### src/rtl/round_sequencer_if.sv
// round_sequencer_if: control/datapath handshake bundle between the round sequencer and its users.
interface round_sequencer_if #(parameter int IDX_W = 2);
  logic start, decrypt, abort, round_ack;
  logic [IDX_W-1:0] round_idx;
  logic round_valid, first_round, last_round, busy, done, mode;
  modport master (
    output start, decrypt, abort, round_ack,
    input  round_idx, round_valid, first_round, last_round, busy, done, mode
  );
  modport slave (
    input  start, decrypt, abort, round_ack,
    output round_idx, round_valid, first_round, last_round, busy, done, mode
  );
endinterface

### src/rtl/round_sequencer.sv
// round_sequencer: walks the round index up (encrypt) or down (decrypt), one round per ack, then pulses done.
module round_sequencer #(
  parameter int ROUNDS = 4,
  parameter int IDX_W  = 2
) (
  input logic clk,
  input logic rstn,
  round_sequencer_if.slave bus
);
  localparam logic [IDX_W-1:0] LAST = IDX_W'(ROUNDS - 1);
  if (ROUNDS < 1 || ROUNDS > 2 ** IDX_W) begin : g_bad_rounds
    $error("round_sequencer: ROUNDS must lie within 1..2**IDX_W");
  end
  typedef enum logic [1:0] {IDLE, RUN, DONE} state_t;
  state_t state_q, state_d;
  logic [IDX_W-1:0] idx_q, idx_d;
  logic valid_q, valid_d, first_q, first_d, last_q, last_d;
  logic busy_q, busy_d, done_q, done_d, mode_q, mode_d;
  logic at_term;
  assign at_term = idx_q == (mode_q ? '0 : LAST);
  always_comb begin
    state_d = state_q;
    idx_d   = idx_q;
    valid_d = valid_q;
    first_d = first_q;
    mode_d  = mode_q;
    done_d  = 1'b0;
    case (state_q)
      IDLE: begin
        if (bus.start) begin
          state_d = RUN;
          mode_d  = bus.decrypt;
          idx_d   = bus.decrypt ? LAST : '0;
          valid_d = 1'b1;
          first_d = 1'b1;
        end
      end
      RUN: begin
        if (bus.abort) begin
          state_d = IDLE;
          idx_d   = '0;
          valid_d = 1'b0;
          first_d = 1'b0;
        end else if (bus.round_ack) begin
          first_d = 1'b0;
          if (at_term) begin
            state_d = DONE;
            valid_d = 1'b0;
            done_d  = 1'b1;
          end else begin
            idx_d = mode_q ? idx_q - 1'b1 : idx_q + 1'b1;
          end
        end
      end
      default: begin
        state_d = IDLE;
        idx_d   = bus.abort ? '0 : idx_q;
      end
    endcase
    // flags are derived from next state so every output stays a plain flop
    busy_d = state_d != IDLE;
    last_d = valid_d && idx_d == (mode_d ? '0 : LAST);
  end
  always_ff @(posedge clk) begin
    if (!rstn) begin
      state_q <= IDLE;
      idx_q   <= '0;
      valid_q <= 1'b0;
      first_q <= 1'b0;
      last_q  <= 1'b0;
      busy_q  <= 1'b0;
      done_q  <= 1'b0;
      mode_q  <= 1'b0;
    end else begin
      state_q <= state_d;
      idx_q   <= idx_d;
      valid_q <= valid_d;
      first_q <= first_d;
      last_q  <= last_d;
      busy_q  <= busy_d;
      done_q  <= done_d;
      mode_q  <= mode_d;
    end
  end
  assign bus.round_idx   = idx_q;
  assign bus.round_valid = valid_q;
  assign bus.first_round = first_q;
  assign bus.last_round  = last_q;
  assign bus.busy        = busy_q;
  assign bus.done        = done_q;
  assign bus.mode        = mode_q;
endmodule

### src/flat_wrapper.sv
// flat-port wrapper written by rule: the top's interface ports become plain ports
module round_sequencer_flat 
#(
  parameter int ROUNDS = 4,
  parameter int IDX_W  = 2
)
  (clk, rstn, bus_start, bus_decrypt, bus_abort, bus_round_ack, bus_round_idx, bus_round_valid, bus_first_round, bus_last_round, bus_busy, bus_done, bus_mode);
  round_sequencer_if #(.IDX_W(IDX_W)) bus_i ();
  input logic clk;
  input logic rstn;
  input wire logic [$bits(bus_i.start)-1:0] bus_start;
  input wire logic [$bits(bus_i.decrypt)-1:0] bus_decrypt;
  input wire logic [$bits(bus_i.abort)-1:0] bus_abort;
  input wire logic [$bits(bus_i.round_ack)-1:0] bus_round_ack;
  output wire logic [$bits(bus_i.round_idx)-1:0] bus_round_idx;
  output wire logic [$bits(bus_i.round_valid)-1:0] bus_round_valid;
  output wire logic [$bits(bus_i.first_round)-1:0] bus_first_round;
  output wire logic [$bits(bus_i.last_round)-1:0] bus_last_round;
  output wire logic [$bits(bus_i.busy)-1:0] bus_busy;
  output wire logic [$bits(bus_i.done)-1:0] bus_done;
  output wire logic [$bits(bus_i.mode)-1:0] bus_mode;
  assign bus_i.start = bus_start;
  assign bus_i.decrypt = bus_decrypt;
  assign bus_i.abort = bus_abort;
  assign bus_i.round_ack = bus_round_ack;
  assign bus_round_idx = bus_i.round_idx;
  assign bus_round_valid = bus_i.round_valid;
  assign bus_first_round = bus_i.first_round;
  assign bus_last_round = bus_i.last_round;
  assign bus_busy = bus_i.busy;
  assign bus_done = bus_i.done;
  assign bus_mode = bus_i.mode;
  round_sequencer #(.ROUNDS(ROUNDS), .IDX_W(IDX_W)) u_core (.clk(clk), .rstn(rstn), .bus(bus_i));
endmodule
### config.mk
export PLATFORM = asap7
export DESIGN_NAME = round_sequencer_flat
export DESIGN_NICKNAME = d
export VERILOG_FILES = /design/src/rtl/round_sequencer_if.sv /design/src/rtl/round_sequencer.sv /design/src/flat_wrapper.sv
export SDC_FILE = /design/constraint.sdc
export NUM_CORES = 1
export LEC_CHECK = 0
export BUFFER_PORTS_ARGS = -buffer_cell BUFx2_ASAP7_75t_R
export CORE_MARGIN = 1
export CORE_UTILIZATION = 45
export CORNER = TC
export CTS_BUF_LIST = BUFx16f_ASAP7_75t_R
export DETAILED_ROUTE_END_ITERATION = 10
export HOLD_SLACK_MARGIN = 12.0
export PLACE_DENSITY = 0.65
export SLEW_MARGIN = 10
export SYNTH_ARGS = -nofsm -noshare
export SYNTH_HDL_FRONTEND = slang
export SYNTH_SLANG_ARGS = --single-unit
### constraint.sdc
# times in ps, capacitances in fF
create_clock -name clk -period 335 [get_ports clk]
set_input_delay 100.5 -clock clk [delete_from_list [all_inputs] [get_ports clk]]
set_output_delay 100.5 -clock clk [all_outputs]
set_load 10 [all_outputs]
==> flow_metrics.env, run 1 <==
export IMPL_cts_buffers=3
export IMPL_dr_pass1_iters=2
export IMPL_fin_tns_setup_ps=0
export IMPL_die_w_um=6.34
export IMPL_wl_m3_um=65
export IMPL_gr_total_overflow=0
export IMPL_synth_top_area_cell="DFFHQNx1"
export IMPL_antenna_cells=0
export IMPL_max_cap_violations=0
export IMPL_cp_required_ps=235
export IMPL_dpl_cell_area_um2=9.96
export IMPL_finalCriticalPeriod_ps=273
export IMPL_boundaryPins=14
export IMPL_layout_setup_ws_ps=61.6
export IMPL_wl_per_cell_um=1.31
export IMPL_crit_family="flip-flops"
export IMPL_pre_cts_slack_ps=30.1
export IMPL_worstSetupStartpointType="flop"
export IMPL_track_usage_pct=4.88
export IMPL_ys_warn_count=1
export IMPL_cts_htree_levels=1
export IMPL_rsz0062_at_grt="false"
export IMPL_crit_fanout=8
export IMPL_cts_setup_buffers=0
export IMPL_synthesis_nets=72
export IMPL_ir_drop_uv=4420
export IMPL_port_buffers=13
export IMPL_cts_tree="built"
export IMPL_drv_slew=0
export IMPL_routabilityCongestion=0.461
export IMPL_skew_ps=1.26
export IMPL_fmax_mhz=3660
export IMPL_fill_cells=100
export IMPL_syn_area_um2=8.49
export IMPL_hold_violations=0
export IMPL_critical_path_arrival_ps=173
export IMPL_clk_pin_slew_ps=8
export IMPL_synthesis_area_per_instance_um2=0.129
export IMPL_worstSetupEndpointType="output pin"
export IMPL_ctsHoldBuffers=0
export IMPL_min_path_type="reg -> reg"
export IMPL_core_um2=17.3
export IMPL_routed_via_density=5.60
export IMPL_cts_buffer_depth=2
export IMPL_hpwl_um=119
export IMPL_post_route_util_pct=63.5
export IMPL_synth_top_cell_area_share_pct=34.4
export IMPL_crit_buf_inv=2
export IMPL_ys_ff_latch=10
export IMPL_worst_slew_pin_slew_ps=69.9
export IMPL_vias=616
export IMPL_yosys_most_used_dff="DFFHQNx1"
export IMPL_ys_seq_area_share_pct=34.4
export IMPL_crit_slowest_cell="DFFHQNx1"
export IMPL_ant_nets=0
export IMPL_clk_latency_ps=35
export IMPL_yosys_top_cells_count="10 x DFFHQNx1, 8 x INVx1, 7 x AND3x1"
export IMPL_power_density_mw_per_mm2=13100
export IMPL_cts_resized=0
export IMPL_drt_m2_wl_um=58
export IMPL_dieArea_um2=40.2
export IMPL_maxSlewHeadroom_pct=78.2
export IMPL_power_leakage_nw=9.74
export IMPL_synth_area_leaders="DFFHQNx1 34%, AND3x1 7.2%, OA21x2 7.2%, OAI21x1 6.9%, AO21x1 5.2%"
export IMPL_finish_instance_area_um2=11.0
export IMPL_status="finished, final reports clean"
export IMPL_cp_cell_sequence="INVx1 -> BUFx2"
export IMPL_slowest_delay_ps=73
export IMPL_clock_sinks=10
export IMPL_grt_pass1_vias=619
export IMPL_grt_pass1_wl_um=250
export IMPL_synth_most_common_cell="DFFHQNx1"
export IMPL_fin_crit_sh_pct=81.6
export IMPL_dp_cells=106
export IMPL_whs_ps=70.9
export IMPL_crit_type="reg -> out"
export IMPL_drtIter0Drc=6
export IMPL_start_util_pct=49.1
export IMPL_wl_um=144
export IMPL_root_buffer="BUFx16f"
export IMPL_setup_viol=0
export IMPL_die_y_um=6.34
export IMPL_final_nets=87
export IMPL_total_power_uw=144
export IMPL_yosysUniqueCellTypes=23
export IMPL_area_delta_synth_final_pct=29.4
export IMPL_drive_above_1_share_pct=42.5
export IMPL_grt_start_max_net_pins=10
export IMPL_dr_wl_m4_um=10
export IMPL_synth_async_reset_ratio_pct=0
export IMPL_instances_no_fill=110
export IMPL_drc=0
export IMPL_netlist_instances=66
export IMPL_rows=15
==> worst paths after layout <==
check	from	endpoint	slack [ps]	depth (start not counted)
worst min register to register	u_core.bus.round_valid	u_core.bus.last_round	71	3
worst max register to register	u_core.state_q[1]	u_core.bus.last_round	79	5
worst min-delay path	u_core.bus.round_valid	u_core.bus.last_round	71	3
worst max-delay path	u_core.bus.mode	bus_mode	62	2
==> where the power goes <==
group | switching, mW | internal, mW | leakage (nW)
clock network | 0.0176 | 0.0625 | 1.59
logic | 0.0151 | 0.00851 | 5.91
registers | 0.00166 | 0.0383 | 2.24
==> cell usage in the layout, fill, tap and decap left out <==
cell type	netlist	layout
INVx1	8	8
AOI211x1	1	1
CKINVDCx10	1	1
NOR2x1	2	2
DFFHQNx1	10	10
AND2x2	3	3
AO32x1	2	2
INVx2	2	3
NAND2x1	1	1
AOI22x1	1	1
BUFx2	2	13
AND5x1	1	1
BUFx16f	0	3
AO32x2	1	1
AND3x1	7	7
AO21x1	5	5
OR5x1	1	1
AO221x1	1	1
OA211x2	2	2
OAI21x1	5	5
BUFx3	1	2
OA21x2	6	6
NAND3x1	1	1
==> area by class of cell <==
class | count | area (um^2) | share of cell area [%]
Multi-Input combinational cell | 40 | 4.23 | 38.5
Sequential cell | 10 | 2.92 | 26.6
Timing Repair Buffer | 15 | 1.12 | 10.2
Clock buffer | 3 | 0.962 | 8.76
Tap cell | 30 | 0.875 | 7.97
Inverter | 11 | 0.816 | 7.44
Clock inverter | 1 | 0.0583 | 0.531
==> metal layers <==
| metal | up-vias | part of all wire [%] | track usage (%) |
|---|---|---|---|
| M1 | 259 | - | - |
| M7 | - | 0 | 0 |
| M4 | 9 | 6.9 | 1.13 |
| M2 | 315 | 40 | 10.2 |
| M5 | 0 | 6.9 | 3.90 |
| M6 | 0 | 0 | 0 |
| M3 | 33 | 45 | 8.91 |
==> kinds of logic (layout without fill, tap and decap cells) <==
family | Yosys count | in the layout | share of synthesized area [%]
buf+inv | 16 | 30 | 15.8
flops | 10 | 10 | 34.4
simple gates | 16 | 16 | 18.0
compound gates | 24 | 24 | 31.8
==> worst reg2reg max path: stages (launching register included) <==
cell      delay (ps)
DFFHQNx1          77
OAI21x1           20
AO32x2            45
AO32x1            36
OR5x1             49
AOI211x1          16
==> registers in the layout, summed over array words and instances (netlist names) <==
signal and count:
u_core.bus.last_round 1, u_core.bus.mode 1, u_core.bus.first_round 1, u_core.bus.done 1, u_core.bus.busy 1, u_core.bus.round_idx 2
u_core.bus.round_valid 1, u_core.state_q 2
Power figures use the tool's default switching activity.
==> inputs of run 2 (changes only) <==
Clock period 335 ps to 270 ps, I/O delays scaled along.
==> flow_metrics.env, run 2 (synthesis gave the netlist of run 1 again) <==
export IMPL_cts_htree_levels=1
export IMPL_cp_cell_sequence="INVx1 -> BUFx2"
export IMPL_worst_slew_pin_slew_ps=67.0
export IMPL_fin_tns_setup_ps=0
export IMPL_dieArea_um2=40.2
export IMPL_boundaryPins=14
export IMPL_die_w_um=6.34
export IMPL_die_y_um=6.34
export IMPL_cts_resized=0
export IMPL_p_int_uw=137
export IMPL_status="finished, final reports clean"
export IMPL_dr_pass1_iters=2
export IMPL_min_path_type="reg -> reg"
export IMPL_fill_cells=110
export IMPL_final_cell_mix="13 x BUFx2, 10 x DFFHQNx1, 8 x INVx1"
export IMPL_maxSlewHeadroom_pct=79.1
export IMPL_clk_pin_slew_ps=8
export IMPL_clock_sinks=10
export IMPL_instances_no_fill=113
export IMPL_critPathCapture="bus_mode"
export IMPL_dp_cells=109
export IMPL_crit_type="reg -> out"
export IMPL_cp_required_ps=189
export IMPL_crit_family="flip-flops"
export IMPL_cts_tree="built"
export IMPL_power_frac_seq_pct=27.5
export IMPL_switching_power_uw=43.7
export IMPL_fin_crit_sh_pct=94.7
export IMPL_cts_setup_buffers=0
export IMPL_port_buffers=13
export IMPL_hold_violations=0
export IMPL_path_depth=2
export IMPL_combPwrFrac_pct=16.9
export IMPL_layout_setup_ws_ps=14.3
export IMPL_routed_via_density=5.67
export IMPL_grt_pass1_wl_um=243
export IMPL_cts_buffer_depth=2
export IMPL_clk_latency_ps=35
export IMPL_crit_slowest_cell="DFFHQNx1"
export IMPL_hpwl_um=122
export IMPL_pre_cts_slack_ps=-10.7
export IMPL_startpoint="u_core.bus.mode"
export IMPL_grt_pass1_vias=627
export IMPL_track_usage_pct=4.76
export IMPL_p_sw_share_pct=24.3
export IMPL_grt_start_max_net_pins=10
export IMPL_r2r_start="u_core.state_q[1]"
export IMPL_vias=641
export IMPL_max_cap_violations=0
export IMPL_power_leakage_nw=10.1
export IMPL_ir_drop_uv=5080
export IMPL_crit_buf_inv=2
export IMPL_final_nets=90
export IMPL_rsz0062_at_grt="false"
export IMPL_routabilityCongestion=0.471
export IMPL_drv_slew=0
export IMPL_area_delta_synth_final_pct=32.5
export IMPL_wl_um=148
export IMPL_power_frac_clock_pct=55.6
export IMPL_critical_path_arrival_ps=175
export IMPL_r2r_end="u_core.bus.last_round"
export IMPL_power_density_mw_per_mm2=16000
export IMPL_skew_ps=0.985
export IMPL_ant_nets=0
export IMPL_r2r_setup_slack_ps=21
export IMPL_slowest_delay_ps=73
export IMPL_finalCriticalPeriod_ps=256
export IMPL_fmax_mhz=3910
export IMPL_worstSetupEndpointType="output pin"
export IMPL_drc=0
export IMPL_worstSetupStartpointType="flop"
export IMPL_setup_viol=0
export IMPL_worstRegToRegCells=5
export IMPL_antenna_cells=0
export IMPL_rows=15
export IMPL_wl_per_cell_um=1.31
export IMPL_layout_commonest_cell="BUFx2"
export IMPL_drtIter0Drc=3
export IMPL_core_um2=17.3
export IMPL_crit_fanout=8
export IMPL_root_buffer="BUFx16f"
export IMPL_start_util_pct=49.1
export IMPL_cts_buffers=3
export IMPL_drive_above_1_share_pct=44.6
export IMPL_ctsHoldBuffers=0
export IMPL_gr_total_overflow=0
## run 2: cell count changes in the layout (fill, tap and decap cells not counted), sizes merged
| cell | previous run | this run |
|---|---|---|
| BUF | 18 | 21 |
## run 2: routing by layer
layer / part of all wire, % / routed length [um] / track usage, % / vias to the layer above
M6: 0 / 0 / 0 / 0
M5: 6.1 / 9 / 3.27 / 0
M4: 8.1 / 12 / 1.44 / 11
M3: 47 / 70 / 9.30 / 33
M7: 0 / 0 / 0 / -
M1: - / - / - / 265
M2: 38 / 56 / 9.40 / 332
## run 2: worst register-to-register path: stages, from the launching register on
cell	delay (ps)
DFFHQNx1	76
OAI21x1	19
AO32x2	41
AO32x1	35
OR5x1	49
AOI211x1	16
## run 2: area by class of cell
class | count | area [um^2] | share of cell area, %
clock buffers | 3 | 0.962 | 8.56
clock inverters | 1 | 0.0583 | 0.519
inverters | 11 | 0.816 | 7.26
multi-input cells | 40 | 4.23 | 37.6
flip-flops and latches | 10 | 2.92 | 25.9
well taps | 30 | 0.875 | 7.78
repair buffers | 18 | 1.39 | 12.3
## run 2: worst min-delay path by stage
stage | to | depth (start not counted) | from | slack [ps]
global route | u_core.bus.last_round | 3 | u_core.bus.round_valid | 74
detailed placement | u_core.bus.round_valid | 3 | u_core.bus.round_valid | 72
CTS | u_core.bus.last_round | 3 | u_core.bus.round_valid | 72
floorplan | u_core.bus.first_round | 2 | u_core.state_q[0] | 84
global placement | u_core.bus.last_round | 3 | u_core.bus.round_valid | 71
finish | u_core.bus.last_round | 3 | u_core.bus.round_valid | 71
## run 2: metrics by stage
stage	util, %	power [mW]	hold WS (ps)	instance area, um^2
after floorplan	-	0.0742	83.8	8.49
after global placement	59.2	0.0808	71.0	10.2
after detailed placement	59.2	0.0809	71.8	10.2
after CTS	65.1	0.181	71.9	11.2
after global routing	65.1	0.184	73.8	11.2
final	65.1	0.180	71.0	11.2
## run 2: power by group through the flow
stage | registers, mW | clock network (mW) | logic (mW)
after floorplan | 0.0500 | 0 | 0.0242
after global placement | 0.0503 | 0 | 0.0305
after detailed placement | 0.0504 | 0 | 0.0305
after CTS | 0.0496 | 0.101 | 0.0306
after global routing | 0.0497 | 0.103 | 0.0315
final | 0.0496 | 0.100 | 0.0305
==> inputs of run 3 (changes only) <==
Settings changed: BUFFER_PORTS_ARGS -buffer_cell BUFx2_ASAP7_75t_R to -buffer_cell BUFx4_ASAP7_75t_R, PLACE_DENSITY 0.65 to 0.67, RECOVER_POWER set to 50.
Clock period 270 ps to 215 ps, I/O delays scaled along.
==> flow_metrics.env, run 3 (synthesis gave the netlist of run 1 again) <==
export IMPL_status="finished with violations"
export IMPL_violations="negative setup slack"
export IMPL_hold_depth=2
export IMPL_port_buffers=13
export IMPL_dp_cells=116
export IMPL_worstSetupStartpointType="flop"
export IMPL_dr_wl_m4_um=15
export IMPL_area_delta_synth_final_pct=52.4
export IMPL_r2r_start="u_core.state_q[1]"
export IMPL_setup_viol=4
export IMPL_cts_buffer_depth=2
export IMPL_clk_latency_ps=35
export IMPL_cp_required_ps=234
export IMPL_r2r_setup_slack_ps=-18
export IMPL_total_power_uw=235
export IMPL_final_nets=103
export IMPL_start_util_pct=49.1
export IMPL_power_leakage_nw=13.4
export IMPL_cts_buffers=3
export IMPL_track_usage_pct=5.40
export IMPL_core_um2=17.3
export IMPL_dr_pass1_iters=2
export IMPL_boundaryPins=14
export IMPL_maxSlewHeadroom_pct=84.2
export IMPL_grt_pass1_vias=667
export IMPL_clk_pin_slew_ps=8
export IMPL_root_buffer="BUFx16f"
export IMPL_worstSetupEndpointType="flop"
export IMPL_min_from="rstn"
export IMPL_layout_commonest_cell="BUFx3"
export IMPL_finish_instance_area_um2=12.9
export IMPL_critical_path_arrival_ps=252
export IMPL_layout_setup_ws_ps=-18.3
export IMPL_gr_total_overflow=0
export IMPL_hpwl_um=126
export IMPL_die_w_um=6.34
export IMPL_routed_via_density=5.44
export IMPL_instances_no_fill=126
export IMPL_fin_tns_setup_ps=-38.4
export IMPL_wl_per_cell_um=1.31
export IMPL_fmax_mhz=4290
export IMPL_hold_violations=0
export IMPL_crit_fanout=6
export IMPL_whs_ps=63.6
export IMPL_finalCriticalPeriod_ps=233
export IMPL_grt_pass1_wl_um=281
export IMPL_dpl_cell_area_um2=11.3
export IMPL_routabilityCongestion=0.463
export IMPL_worstRegToRegCells=5
export IMPL_grt_start_max_net_pins=10
export IMPL_wl_um=165
export IMPL_r2r_end="u_core.bus.last_round"
export IMPL_hold_path_end="u_core.state_q[1]"
export IMPL_final_cell_mix="17 x BUFx3, 9 x INVx1, 9 x DFFHQNx1"
export IMPL_drtIter0Drc=16
export IMPL_dieArea_um2=40.2
export IMPL_fin_crit_sh_pct=109
export IMPL_clock_sinks=10
export IMPL_drv_slew=0
export IMPL_drc=0
export IMPL_wl_m3_um=79
export IMPL_vias=686
export IMPL_antenna_cells=0
export IMPL_cts_htree_levels=1
export IMPL_power_density_mw_per_mm2=18100
export IMPL_ant_nets=0
export IMPL_worst_slew_pin_slew_ps=50.7
export IMPL_min_path_type="in -> reg"
export IMPL_rows=15
export IMPL_max_cap_violations=0
export IMPL_cts_tree="built"
export IMPL_rsz0062_at_grt="true"
export IMPL_ir_drop_uv=8310
export IMPL_drt_m2_wl_um=61
export IMPL_crit_type="reg -> reg"
export IMPL_die_y_um=6.34
export IMPL_top_layer="M5"
export IMPL_skew_ps=1.22
export IMPL_drive_above_1_share_pct=54.2
==> run 3: cell count changes in the layout (fill, tap and decap cells not counted), sizes merged <==
cell,delta
BUF,+13
==> run 3: worst max-delay path by stage <==
| stage | startpoint | cells past startpoint | endpoint |
|---|---|---|---|
| after CTS | u_core.state_q[1] | 5 | u_core.bus.last_round |
| after global routing | u_core.state_q[1] | 5 | u_core.bus.last_round |
| after detailed placement | bus_abort | 6 | u_core.bus.last_round |
| after floorplan | bus_round_ack | 6 | u_core.bus.last_round |
| after global placement | bus_abort | 6 | u_core.bus.last_round |
| final | u_core.state_q[1] | 5 | u_core.bus.last_round |
==> run 3: power by group <==
group          leakage, nW  internal, mW  switching (mW)
sequential            2.29        0.0598         0.00194
clock                 1.56        0.0970          0.0267
combinational         9.54        0.0229          0.0262
==> run 3: routing by layer <==
layer / vias to the layer above / global-route usage [%]
M1: 291 / -
M2: 354 / 11.8
M3: 30 / 9.54
M4: 11 / 1.65
M5: 0 / 3.69
M6: 0 / 0
M7: - / 0
==> run 3: metrics by stage <==
stage	util (%)	setup slack (ps)
after floorplan	-	-30.7
after CTS	74.2	-14.4
after detailed placement	65.1	-46.0
final	74.9	-18.3
after global placement	65.1	-45.2
after global routing	74.9	-26.4
==> run 3: critical path, stage by stage (launching register included) <==
cell and delay (ps):
DFFHQNx1 63, BUFx3 29, AND3x2 24, AO32x1 37
OR5x1 47, AOI211x1 16
==> run 3: cell type report <==
cell class	instances	area, um^2
multi-input cells	40	4.26
inverters	11	0.816
fillers	88	4.34
clock inverters	1	0.0437
flip-flops and latches	10	2.93
repair buffers	31	3.05
well taps	30	0.875
clock buffers	3	0.962
==> run 3: timing repair <==
item                                    4_1_cts  5_1_grt
gates resized for setup                       6        4
endpoints found under the setup margin        5        4
hold buffers                                  0        0
setup buffers                                 5        1
pin swaps                                     3        1
